`config.mk`:
```
export PLATFORM = ihp-sg13g2
export DESIGN_NAME = buzzer_sequencer_flat
export DESIGN_NICKNAME = d
export VERILOG_FILES = /design/src/rtl/buzzer_sequencer_if.sv /design/src/rtl/buzzer_sequencer.sv /design/src/flat_wrapper.sv
export SDC_FILE = /design/constraint.sdc
export NUM_CORES = 1
export LEC_CHECK = 0
export BUFFER_PORTS_ARGS = -buffer_cell sg13g2_buf_4
export CORE_MARGIN = 18
export CORE_UTILIZATION = 60
export CTS_CLUSTER_DIAMETER = 120
export CTS_CLUSTER_SIZE = 7
export DETAILED_ROUTE_END_ITERATION = 16
export GPL_TIMING_DRIVEN = 0
export HOLD_SLACK_MARGIN = 0.1
export PLACE_DENSITY_LB_ADDON = 0.05
export SYNTH_ARGS = -nofsm -noshare
export SYNTH_HDL_FRONTEND = slang
export SYNTH_SLANG_ARGS = --single-unit
```
`constraint.sdc`:
```
create_clock -name clk -period 2.1 [get_ports clk]
set_input_delay 0.105 -clock clk [delete_from_list [all_inputs] [get_ports clk]]
set_output_delay 0.105 -clock clk [all_outputs]
set_load 0.005 [all_outputs]
```
`src/rtl/buzzer_sequencer_if.sv`:
```
// rtl/buzzer_sequencer_if.sv - request/response bundle between keypad decoder and buzzer sequencer
// The mute line exists only when BUZZ_MUTE_EN is defined.
interface buzzer_sequencer_if;
   logic       req_click;
   logic       req_pass;
   logic       req_fail;
`ifdef BUZZ_MUTE_EN
   logic       mute;
`endif
   logic       buzzer;
   logic       busy;
   logic [1:0] active_id;
   logic       done;

`ifdef BUZZ_MUTE_EN
   modport master (
      output req_click, req_pass, req_fail, mute,
      input  buzzer, busy, active_id, done
   );
   modport slave (
      input  req_click, req_pass, req_fail, mute,
      output buzzer, busy, active_id, done
   );
`else
   modport master (
      output req_click, req_pass, req_fail,
      input  buzzer, busy, active_id, done
   );
   modport slave (
      input  req_click, req_pass, req_fail,
      output buzzer, busy, active_id, done
   );
`endif
endinterface

```
`src/rtl/buzzer_sequencer.sv`:
```
// rtl/buzzer_sequencer.sv - arbitrates click/pass/fail requests and plays the winning tone pattern
// Optional BUZZ_MUTE_EN adds a mute input that silences the buzzer without disturbing sequencing.
module buzzer_sequencer #(
   parameter int unsigned CLICK_HALF = 50000,
   parameter int unsigned CLICK_LEN  = 10000000,
   parameter int unsigned PASS_HALF  = 25000,
   parameter int unsigned PASS_LEN   = 30000000,
   parameter int unsigned FAIL_HALF  = 100000,
   parameter int unsigned FAIL_LEN   = 15000000,
   parameter int unsigned GAP_START  = 5000000,
   parameter int unsigned GAP_END    = 10000000
) (
   input  logic              clk,
   input  logic              rst,
   buzzer_sequencer_if.slave bus
);

   // Encoding doubles as priority order and as the active_id value.
   typedef enum logic [1:0] {
      S_IDLE  = 2'd0,
      S_CLICK = 2'd1,
      S_PASS  = 2'd2,
      S_FAIL  = 2'd3
   } state_t;

   state_t      r_state;
   state_t      w_state_next;
   state_t      w_req_state;
   logic [31:0] r_half_cnt;
   logic [31:0] w_half_next;
   logic [31:0] r_dur_cnt;
   logic [31:0] w_dur_next;
   logic        r_tone_q;
   logic        w_tone_next;
   logic        r_buzzer;
   logic        w_buzzer_next;
   logic        r_busy;
   logic [1:0]  r_active_id;
   logic        r_done;
   logic        w_done_next;
   logic        w_accept;
   logic        w_gap;
   logic        w_mute;
   logic [31:0] w_half_lim;
   logic [31:0] w_len_lim;

`ifdef BUZZ_MUTE_EN
   assign w_mute = bus.mute;
`else
   assign w_mute = 1'b0;
`endif

   always_comb begin
      w_req_state = S_IDLE;
      if (bus.req_fail)
         w_req_state = S_FAIL;
      else if (bus.req_pass)
         w_req_state = S_PASS;
      else if (bus.req_click)
         w_req_state = S_CLICK;
   end

   // Equal priority restarts, higher preempts, lower is dropped.
   assign w_accept = (w_req_state != S_IDLE) && (w_req_state >= r_state);

   always_comb begin
      w_half_lim = 32'd0;
      w_len_lim  = 32'd0;
      case (r_state)
         S_CLICK: begin
            w_half_lim = CLICK_HALF - 1;
            w_len_lim  = CLICK_LEN - 1;
         end
         S_PASS: begin
            w_half_lim = PASS_HALF - 1;
            w_len_lim  = PASS_LEN - 1;
         end
         S_FAIL: begin
            w_half_lim = FAIL_HALF - 1;
            w_len_lim  = FAIL_LEN - 1;
         end
         default: begin
            w_half_lim = 32'd0;
            w_len_lim  = 32'd0;
         end
      endcase
   end

   always_comb begin
      w_state_next = r_state;
      w_half_next  = r_half_cnt;
      w_dur_next   = r_dur_cnt;
      w_tone_next  = r_tone_q;
      w_done_next  = 1'b0;
      if (w_accept) begin
         w_state_next = w_req_state;
         w_half_next  = 32'd0;
         w_dur_next   = 32'd0;
         w_tone_next  = 1'b1;
      end else if (r_state != S_IDLE) begin
         if (r_dur_cnt == w_len_lim) begin
            w_state_next = S_IDLE;
            w_half_next  = 32'd0;
            w_dur_next   = 32'd0;
            w_tone_next  = 1'b0;
            w_done_next  = 1'b1;
         end else begin
            w_dur_next = r_dur_cnt + 32'd1;
            if (r_half_cnt == w_half_lim) begin
               w_half_next = 32'd0;
               w_tone_next = ~r_tone_q;
            end else begin
               w_half_next = r_half_cnt + 32'd1;
            end
         end
      end
   end

   // Gap is judged on the count the registered buzzer will be shown alongside.
   assign w_gap = (w_state_next == S_FAIL) && (w_dur_next >= GAP_START) && (w_dur_next < GAP_END);
   assign w_buzzer_next = w_tone_next & ~w_gap & ~w_mute;

   always_ff @(posedge clk or posedge rst) begin
      if (rst) begin
         r_state     <= S_IDLE;
         r_half_cnt  <= 32'd0;
         r_dur_cnt   <= 32'd0;
         r_tone_q    <= 1'b0;
         r_buzzer    <= 1'b0;
         r_busy      <= 1'b0;
         r_active_id <= 2'd0;
         r_done      <= 1'b0;
      end else begin
         r_state     <= w_state_next;
         r_half_cnt  <= w_half_next;
         r_dur_cnt   <= w_dur_next;
         r_tone_q    <= w_tone_next;
         r_buzzer    <= w_buzzer_next;
         r_busy      <= (w_state_next != S_IDLE);
         r_active_id <= w_state_next;
         r_done      <= w_done_next;
      end
   end

   assign bus.buzzer    = r_buzzer;
   assign bus.busy      = r_busy;
   assign bus.active_id = r_active_id;
   assign bus.done      = r_done;

endmodule
```
`src/flat_wrapper.sv`:
```
// flat-port wrapper written by rule: the top's interface ports become plain ports
module buzzer_sequencer_flat 
#(
   parameter int unsigned CLICK_HALF = 50000,
   parameter int unsigned CLICK_LEN  = 10000000,
   parameter int unsigned PASS_HALF  = 25000,
   parameter int unsigned PASS_LEN   = 30000000,
   parameter int unsigned FAIL_HALF  = 100000,
   parameter int unsigned FAIL_LEN   = 15000000,
   parameter int unsigned GAP_START  = 5000000,
   parameter int unsigned GAP_END    = 10000000
)
  (clk, rst, bus_req_click, bus_req_pass, bus_req_fail, bus_buzzer, bus_busy, bus_active_id, bus_done);
  buzzer_sequencer_if bus_i ();
  input  logic clk;
  input  logic rst;
  input wire logic [$bits(bus_i.req_click)-1:0] bus_req_click;
  input wire logic [$bits(bus_i.req_pass)-1:0] bus_req_pass;
  input wire logic [$bits(bus_i.req_fail)-1:0] bus_req_fail;
  output wire logic [$bits(bus_i.buzzer)-1:0] bus_buzzer;
  output wire logic [$bits(bus_i.busy)-1:0] bus_busy;
  output wire logic [$bits(bus_i.active_id)-1:0] bus_active_id;
  output wire logic [$bits(bus_i.done)-1:0] bus_done;
  assign bus_i.req_click = bus_req_click;
  assign bus_i.req_pass = bus_req_pass;
  assign bus_i.req_fail = bus_req_fail;
  assign bus_buzzer = bus_i.buzzer;
  assign bus_busy = bus_i.busy;
  assign bus_active_id = bus_i.active_id;
  assign bus_done = bus_i.done;
  buzzer_sequencer #(.CLICK_HALF(CLICK_HALF), .CLICK_LEN(CLICK_LEN), .PASS_HALF(PASS_HALF), .PASS_LEN(PASS_LEN), .FAIL_HALF(FAIL_HALF), .FAIL_LEN(FAIL_LEN), .GAP_START(GAP_START), .GAP_END(GAP_END)) u_core (.clk(clk), .rst(rst), .bus(bus_i));
endmodule
```
; ---- After elaboration in Yosys (flattened, before gate mapping)
; Cells that the tools add are included.
[word_totals]
register_bits = 70
latchBits = 0
ramBits = 0
romBits = 0
inputBits = 5
output_inout_bits = 5
wordCells = 50
n_memories = 0
[op_classes]
n_addsub = 2
mul = 0
div = 0
n_lt_le_gt_ge = 3
n_eq_ne = 6
n_shift = 0
muxes = 22
bitwise_logic = 3
n_reduce_logical = 7
[op_table]
columns = op, count
row1 = $mux W32, 7
row2 = $pmux W25 S3, 1
row3 = $add A32 B1 Y32 const B, 2
row4 = $pmux W17 S3, 1
row5 = $eq A32 B17 Y1, 1
row6 = $eq A32 B25 Y1, 1
row7 = $ge A32 B23 Y1 const B, 1
row8 = $lt A32 B24 Y1 const B, 1
row9 = $mux W2, 5
row10 = $mux W1, 8
row11 = $reduce_bool A2 Y1, 4
row12 = $eq A2 B2 Y1 const B, 3
row13 = $logic_and A1 B1 Y1, 3
row14 = $eq A2 B1 Y1 const B, 1
row15 = $ge A2 B2 Y1, 1
row16 = $not A1 Y1, 2
row17 = $and A1 B1 Y1, 1

; ---- Depth between registers and ports, before layout
; Gate-level depths: netlist (run 1).
[depth]
ltp_word = 11
ltp_mapped = 13
mapped_depth_nobuf = 9

; ---- Worst setup path after synthesis (run 1)
; OpenSTA, ideal clock, no wires.
[synth_timing]
path_type = reg2reg
startpoint = register u_core.r_state[0]
endpoint = register u_core.r_buzzer, in the netlist u_core.bus.buzzer
arrival_ns = 1.522
required_ns = 1.977
setup_slack_ns = 0.455
stages_incl_launch_ff = 13
path_buffers = 3
synth_period_minus_slack_ns = 1.645
path_cell_list = dfrbpq_1 -> buf_8 -> or2_1 -> buf_4 -> a21oi_1 -> nor4_1 -> and4_1 -> a21o_1 -> buf_4 -> o21ai_1 -> or4_2 -> and4_1 -> a21oi_2
[synth_between]
elab_chain_len = 11
[synth_rtl]
columns = element, line_no
row1 = "start, declared", buzzer_sequencer.sv:26  ; state_t r_state;
row2 = "start signal, assigned", buzzer_sequencer.sv:134  ; r_state <= w_state_next;
row3 = $eq A2 B2 Y1 / $eq A2 B1 Y1 (equally long branches), buzzer_sequencer.sv:69  ; case (r_state)
row4 = $pmux W25 S3, buzzer_sequencer.sv:69
row5 = $eq A32 B25 Y1, buzzer_sequencer.sv:101  ; if (r_dur_cnt == w_len_lim) begin
row6 = $mux W32 / $mux W2 (equally long branches), buzzer_sequencer.sv:101
row7 = $mux W32 / $mux W2 (equally long branches), buzzer_sequencer.sv:100  ; end else if (r_state != S_IDLE) begin
row8 = $mux W32 / $mux W2 (equally long branches), buzzer_sequencer.sv:95  ; if (w_accept) begin
row9 = $ge A32 B23 Y1 / $eq A2 B2 Y1 (equally long branches), buzzer_sequencer.sv:120  ; assign w_gap = (w_state_next == S_FAIL) && (w_dur_next >= GAP_START) && (w_dur_next < GAP_END);
row10 = $logic_and A1 B1 Y1 (2 in series), buzzer_sequencer.sv:120
row11 = $not A1 Y1, buzzer_sequencer.sv:121  ; assign w_buzzer_next = w_tone_next & ~w_gap & ~w_mute;
row12 = $and A1 B1 Y1 *, buzzer_sequencer.sv:121
row13 = via u_core.w_buzzer_next, buzzer_sequencer.sv:36  ; logic w_buzzer_next;
row14 = "end signal, assigned", buzzer_sequencer.sv:138  ; r_buzzer <= w_buzzer_next;
row15 = "end, declared", buzzer_sequencer.sv:35  ; logic r_buzzer;
; The timed path passes the listed nets; every way through them passes the cells marked *.
; A chain may end at the register's enable or synchronous reset.

; ---- Worst setup path after layout (run 1)
[layout_timing]
startpoint = register u_core.r_dur_cnt[14]
endpoint = register u_core.r_buzzer, in the netlist u_core.bus.buzzer
[layout_between]
elab_chain_len = 9
[layout_rtl]
columns = element, line_no
row1 = "start, declared", buzzer_sequencer.sv:31  ; logic [31:0] r_dur_cnt;
row2 = "start signal, assigned", buzzer_sequencer.sv:136  ; r_dur_cnt <= w_dur_next;
row3 = $add A32 B1 Y32 / $eq A32 B25 Y1 (equally long branches), "buzzer_sequencer.sv:108, buzzer_sequencer.sv:101"
row4 = $mux W32 / $mux W2 (equally long branches), buzzer_sequencer.sv:101
row5 = $mux W32 / $mux W2 (equally long branches), buzzer_sequencer.sv:100
row6 = $mux W32 / $mux W2 (equally long branches), buzzer_sequencer.sv:95
row7 = $ge A32 B23 Y1 / $eq A2 B2 Y1 (equally long branches), buzzer_sequencer.sv:120
row8 = $logic_and A1 B1 Y1 (2 in series), buzzer_sequencer.sv:120
row9 = $not A1 Y1, buzzer_sequencer.sv:121
row10 = $and A1 B1 Y1 *, buzzer_sequencer.sv:121
row11 = via u_core.w_buzzer_next, buzzer_sequencer.sv:36
; Marks and branches as above.

==> out/results.ini, run 1 <==
[global_route]
grt_pass1_vias = 3971
grt_max_degree = 17
antenna_found_initial = 0
grt.overflow.total = 0
grt_pass1_wl_um = 24900
grtUsageTotal = 0.09253

[timing]
finalSetupViolCount = 0
post-route-period-util = 0.9661
worstMarginPinSlew_ns = 0.4064
drv_fanout = 1
slew_headroom = 0.8379
hold_viol_final = 0
fin_skew_ns = 0.006353
drv_slew = 0
timing.final.ws_setup_ns = 0.07123
period_minus_slack_ns = 2.029
fmax_mhz = 492.9

[die]
start_util = 0.6128
die_h_um = 151.5
num_rows = 30
num_io_pins = 10
dieArea_sq_um = 22950
die_w_um = 151.5
taps = 0
coreArea_sq_um = 13060

[worst_setup_path]
crit_family = buffers and inverters
worstSetupStartpoint = u_core.r_dur_cnt[14]
cp_slowest_cell = nand4_1
crit_buf_inv = 10
crit_top_cell = buf_1
required_ns = 2.31
slowest_delay_ns = 0.19
criticalPathCategory = flop to flop
path_cells = buf_4 > buf_2 > nand4_1 > nor3_2 > buf_1 > buf_1 > buf_1 > buf_1 > buf_1 > buf_1 > buf_1 > buf_1 > a21oi_1 > nor2b_1 > a221oi_1 > o21ai_1 > and4_1 > a21oi_2
reg2reg_from = u_core.r_dur_cnt[14]
crit_fanout = 8
arrival_ns = 2.24
end_kind = flop
start_kind = flop

[clock_tree]
cts_tree = built
cts.sinks = 70
clkTransAtPathRegs_ns = 0.03
clock_latency_ns = 0.34
cts-buffers-inserted = 17
clockBufferDepth = 2
cts-root-buf = buf_4
htreeDepth = 4

[final_layout]
antenna_cells = 0
fin_util = 0.6918
syn2layout_area_growth_pct = 12.90
layout-drive-gt1-share = 0.1669
multi_input_area_sq_um = 4001
regArea_sq_um = 3433
fin_area_sq_um = 9038
fillers = 615
final_nets = 590

[logic_synthesis]
syn_inst = 514
synth_cell_type_count = 37
ys_warn_count = 1
synth_fp_nets = 519
ys_seq_elements = 70
yosysSeqAreaShare = 0.4284
synth_area_sq_um = 8005
avgSynthCellArea_sq_um = 15.57

[detailed_routing]
vias = 3805
final_antenna_net_count = 0
wl_per_cell_um = 25.55
avgViaCountPerCell = 6.417
wl_um = 15150
first_pass_iters = 4
post-route-drc-count = 0
drtIter0Drc = 217

[power]
p_switching_mw = 0.4595
power_frac_seq = 0.627
clkPwrFrac = 0.343
comb_power_share = 0.030
ir_drop_mv = 4.876
swShare = 0.1595
leakagePower_nw = 309.3
cell_internal_pwr_mw = 2.421
powerDensity_nw_per_um2 = 318.8

[place]
hpwlAfterDp_um = 10980
dpl-instance-area_sq_um = 8324
portBuffers = 8
place_congestion = 0.4875
place_ws_ns = -0.2881

[run_status]
outcome = finished with violations
violations = fanout limit

[worst_hold_path]
hold_class = primary input to asynchronous set/reset pin

[flow_run]
cap_violations = 0

## sequential cells by signal (all words and copies together) (netlist names)
register and flops:
u_core.bus.busy 1, u_core.bus.done 1, u_core.r_state 2, u_core.r_dur_cnt 32, u_core.r_half_cnt 32, u_core.bus.buzzer 1
u_core.r_tone_q 1
## Yosys cell counts, drive strengths merged
cell type | n | area (sq um)
inv | 15 | 83.46
buf | 42 | 551.6
nor3 | 17 | 176.0
or4 | 10 | 150.6
a22oi | 4 | 43.39
and4 | 5 | 72.58
o21ai | 30 | 272.2
and2 | 12 | 108.9
nand2b | 12 | 108.9
nand2 | 42 | 304.8
nor2b | 13 | 125.2
nand3b | 2 | 25.40
or2 | 8 | 76.20
nor2 | 75 | 558.8
a21oi | 19 | 177.8
nand3 | 26 | 235.9
or3 | 4 | 52.62
dfrbpq | 70 | 3429
nand4 | 23 | 250.4
a21o | 3 | 38.10
xnor2 | 29 | 420.9
xor2 | 29 | 420.9
nor4 | 18 | 239.5
and3 | 3 | 38.10
a221oi | 3 | 43.55
## worst min-delay path: stages
cell and delay, ns:
buf_4 0.06, inv_1 0.04, buf_1 0.15
## logic make-up after synthesis
group,count (synthesis),synth area share
AND/OR/NAND/NOR,270,0.3153
flip-flops,70,0.4284
AO/OA/AOI/OAI,59,0.07183
XOR/XNOR,58,0.1052
buffers and inverters,57,0.07933
## layout by cell type (no fill, tap or decap), types with 13 or more instances in the layout
cell type and count:
nor3_1 13, nor2_1 71, xor2_1 29, dfrbpq_1 68, nand2_1 41, buf_1 40, a21oi_1 18, xnor2_1 29
inv_1 23, nand3_1 26, buf_8 25, o21ai_1 30, buf_4 26, nand4_1 23, buf_2 17
## worst paths after layout
kind,slack [ns],to,depth (start not counted)
worst max-delay path,0.07,u_core.bus.buzzer,18
worst min-delay path,0.15,u_core.r_dur_cnt[31],3
worst max register to register,0.07,u_core.bus.buzzer,18
worst min register to register,0.32,u_core.r_half_cnt[31],2
max in group asynchronous,1.39,u_core.r_dur_cnt[30],5
min in group clk,0.32,u_core.r_half_cnt[31],2
## power groups by stage
stage,combinational [mW],sequential (mW),clock (mW)
5_1_grt,0.0948,1.81,1.06
4_1_cts,0.0851,1.81,0.999
6_report,0.0862,1.81,0.989
2_1_floorplan,0.0501,1.83,0
3_3_place_gp,0.0675,1.83,0
3_5_place_dp,0.0794,1.82,0
## through the flow
step           instances  hold WS (ns)  total power [mW]  setup TNS, ns
6_report             593        0.1453             2.881              0
5_1_grt              593        0.1523             2.956       -0.04473
4_1_cts              586        0.1440             2.889              0
3_5_place_dp         550        0.3158             1.904         -6.341
3_3_place_gp         522        0.3037             1.897              0
2_1_floorplan        514        0.2469             1.876              0
## what timing repair did
action / in CTS / in global routing
resized for setup: 13 / 18
hold buffers: 3 / 0
endpoints found under the hold margin: 6 / 0
pin swaps: 4 / 8
setup buffers: 6 / 8
setup endpoints to repair: 34 / 34
## layer usage
metal	wire (um)	track usage	vias to the layer above	share of wire
Metal4	529	0.002176	3	0.035
Metal2	7359	0.2199	1752	0.49
Metal1	-	-	1955	-
Metal5	37	0	-	0.0024
Metal3	7223	0.1557	95	0.48
## area by class of cell
class	count	share of cell area
clock inverter	10	0.006023
sequential	70	0.3798
timing repair buffer	53	0.05782
inverter	15	0.009837
buffer	41	0.06043
clock buffer	17	0.04336
multi-input combinational	387	0.4427
Power figures use the tool's default switching activity.
==> run 2, diff against run 1 <==
--- a/config.mk
+++ b/config.mk
@@ -14,6 +14,7 @@
 export GPL_TIMING_DRIVEN = 0
 export HOLD_SLACK_MARGIN = 0.1
 export PLACE_DENSITY_LB_ADDON = 0.05
+export RECOVER_POWER = 50
 export SYNTH_ARGS = -nofsm -noshare
 export SYNTH_HDL_FRONTEND = slang
 export SYNTH_SLANG_ARGS = --single-unit
==> out/results.ini, run 2 (same netlist as run 1, synthesis figures left out) <==
[worst_setup_path]
end_kind = flop
crit_top_cell = buf_1
reg2reg_from = u_core.r_dur_cnt[14]
r2r-end = u_core.bus.buzzer
slowest_delay_ns = 0.19
regToRegSetupSlack_ns = 0.06
path_cells = buf_4 > buf_2 > nand4_1 > nor3_2 > buf_1 > buf_1 > buf_1 > buf_1 > buf_1 > buf_1 > buf_1 > buf_1 > a21oi_1 > nor2b_1 > a221oi_1 > o21ai_1 > and4_1 > a21oi_2
cp_slowest_cell = nand4_1
required_ns = 2.31
arrival_ns = 2.25
crit_fanout = 8
criticalPathCategory = flop to flop
reg2reg_depth = 18
start_kind = flop
worstSetupStartpoint = u_core.r_dur_cnt[14]

[timing]
setup_tns_ns = 0
post-route-period-util = 0.9721
slew_headroom = 0.8373
drv_slew = 0
finalSetupViolCount = 0
drv_fanout = 1
hold_viol_final = 0
period_minus_slack_ns = 2.041
fmax_mhz = 489.9
fin_skew_ns = 0.007268
worstMarginPinSlew_ns = 0.4080
timing.final.ws_setup_ns = 0.05856

[final_layout]
multi_input_area_sq_um = 4001
fillers = 615
regArea_sq_um = 3433
layout_common_cells = nor2_1, dfrbpq_1, nand2_1
layout_commonest_cell = nor2_1
antenna_cells = 0
layout.cells.non_filler = 593
final_nets = 590
syn2layout_area_growth_pct = 12.90
fin_util = 0.6918
largestRegisters = u_core.r_dur_cnt (32), u_core.r_half_cnt (32), u_core.r_state (2)
layout-drive-gt1-share = 0.1602

[global_route]
antenna_found_initial = 0
grt_max_degree = 17
grt.overflow.total = 0
grt_pass1_wl_um = 24900
grtUsageTotal = 0.09253
grt_pass1_vias = 3971

[die]
dieArea_sq_um = 22950
die_h_um = 151.5
num_io_pins = 10
coreArea_sq_um = 13060
die_w_um = 151.5
start_util = 0.6128
taps = 0
num_rows = 30

[detailed_routing]
post-route-drc-count = 0
final_antenna_net_count = 0
wl_metal4_um = 536
vias = 3810
drtIter0Drc = 216
metal2_length_um = 7403
wl_metal3_um = 7199
avgViaCountPerCell = 6.425
first_pass_iters = 4
wl_per_cell_um = 25.57
wl_um = 15170

[worst_hold_path]
hold_class = primary input to asynchronous set/reset pin

[place]
hpwlAfterDp_um = 10980
place_ws_ns = -0.2881
portBuffers = 8
dp_cells = 550
place_congestion = 0.4875

[power]
ir_drop_mv = 4.876
finalPower_mw = 2.879
leakagePower_nw = 308.8
powerDensity_nw_per_um2 = 318.6

[clock_tree]
clkTransAtPathRegs_ns = 0.03
htreeDepth = 4
clockBufferDepth = 2
cts-buffers-inserted = 17
clock_latency_ns = 0.34
cts-root-buf = buf_4
cts_tree = built
cts.sinks = 70

[run_status]
violations = fanout limit
outcome = finished with violations

[flow_run]
cap_violations = 0

-- run 2: changes by cell type in the layout (fill, tap and decap cells not counted), sizes merged --
cell / change
buf: -4
dlygate4sd2: +4
-- run 2: final cells by class --
type                    instances  share of cell area
inverters                      15            0.009837
clock buffers                  17             0.04336
repair buffers                 53             0.05782
flip-flops and latches         70              0.3798
multi-input cells             387              0.4427
clock inverters                10            0.006023
plain buffers                  41             0.06043
-- run 2: through the flow --
step	instance area, sq um	hold slack [ns]
final	9038	0.2798
after global routing	9038	0.2905
after CTS	8898	0.1440
after detailed placement	8324	0.3158
after global placement	8121	0.3037
after floorplan	8005	0.2469
-- run 2: metal layers --
metal | vias up | GRT usage | part of all wire
Metal4 | 4 | 0.002176 | 0.035
Metal5 | - | 0 | 0.0017
Metal3 | 98 | 0.1557 | 0.47
Metal1 | 1953 | - | -
Metal2 | 1755 | 0.2199 | 0.49
-- run 2: worst max-delay path: cells and delay by family, from the launching register on --
kind | cells | cell delay, ns
buffers and inverters | 10 | 0.79
AOI/OAI and AO/OA | 4 | 0.34
DFF | 1 | 0.18
and+or+nand+nor | 4 | 0.60
-- run 2: worst max-delay path by stage --
stage	endpoint	slack (ns)	cells past startpoint
finish	u_core.bus.buzzer	0.06	18
global route	u_core.bus.buzzer	-0.04	18
CTS	u_core.bus.buzzer	0.0002	14
detailed placement	u_core.r_dur_cnt[7]	-0.29	14
global placement	u_core.r_dur_cnt[5]	0.04	2
floorplan	u_core.bus.buzzer	0.46	12
-- run 2: report_power, final --
group / switching, mW / internal (mW)
Clock: 0.398 / 0.589
Sequential: 0.00743 / 1.80
Combinational: 0.0525 / 0.0336
Total: 0.458 / 2.42
-- run 2: repair_timing --
action	CTS	global route
endpoints found under the hold margin	6	0
hold buffers	3	0
endpoints found under the setup margin	34	34
setup buffers	6	8
gates resized for setup	13	18
pin swaps	4	8
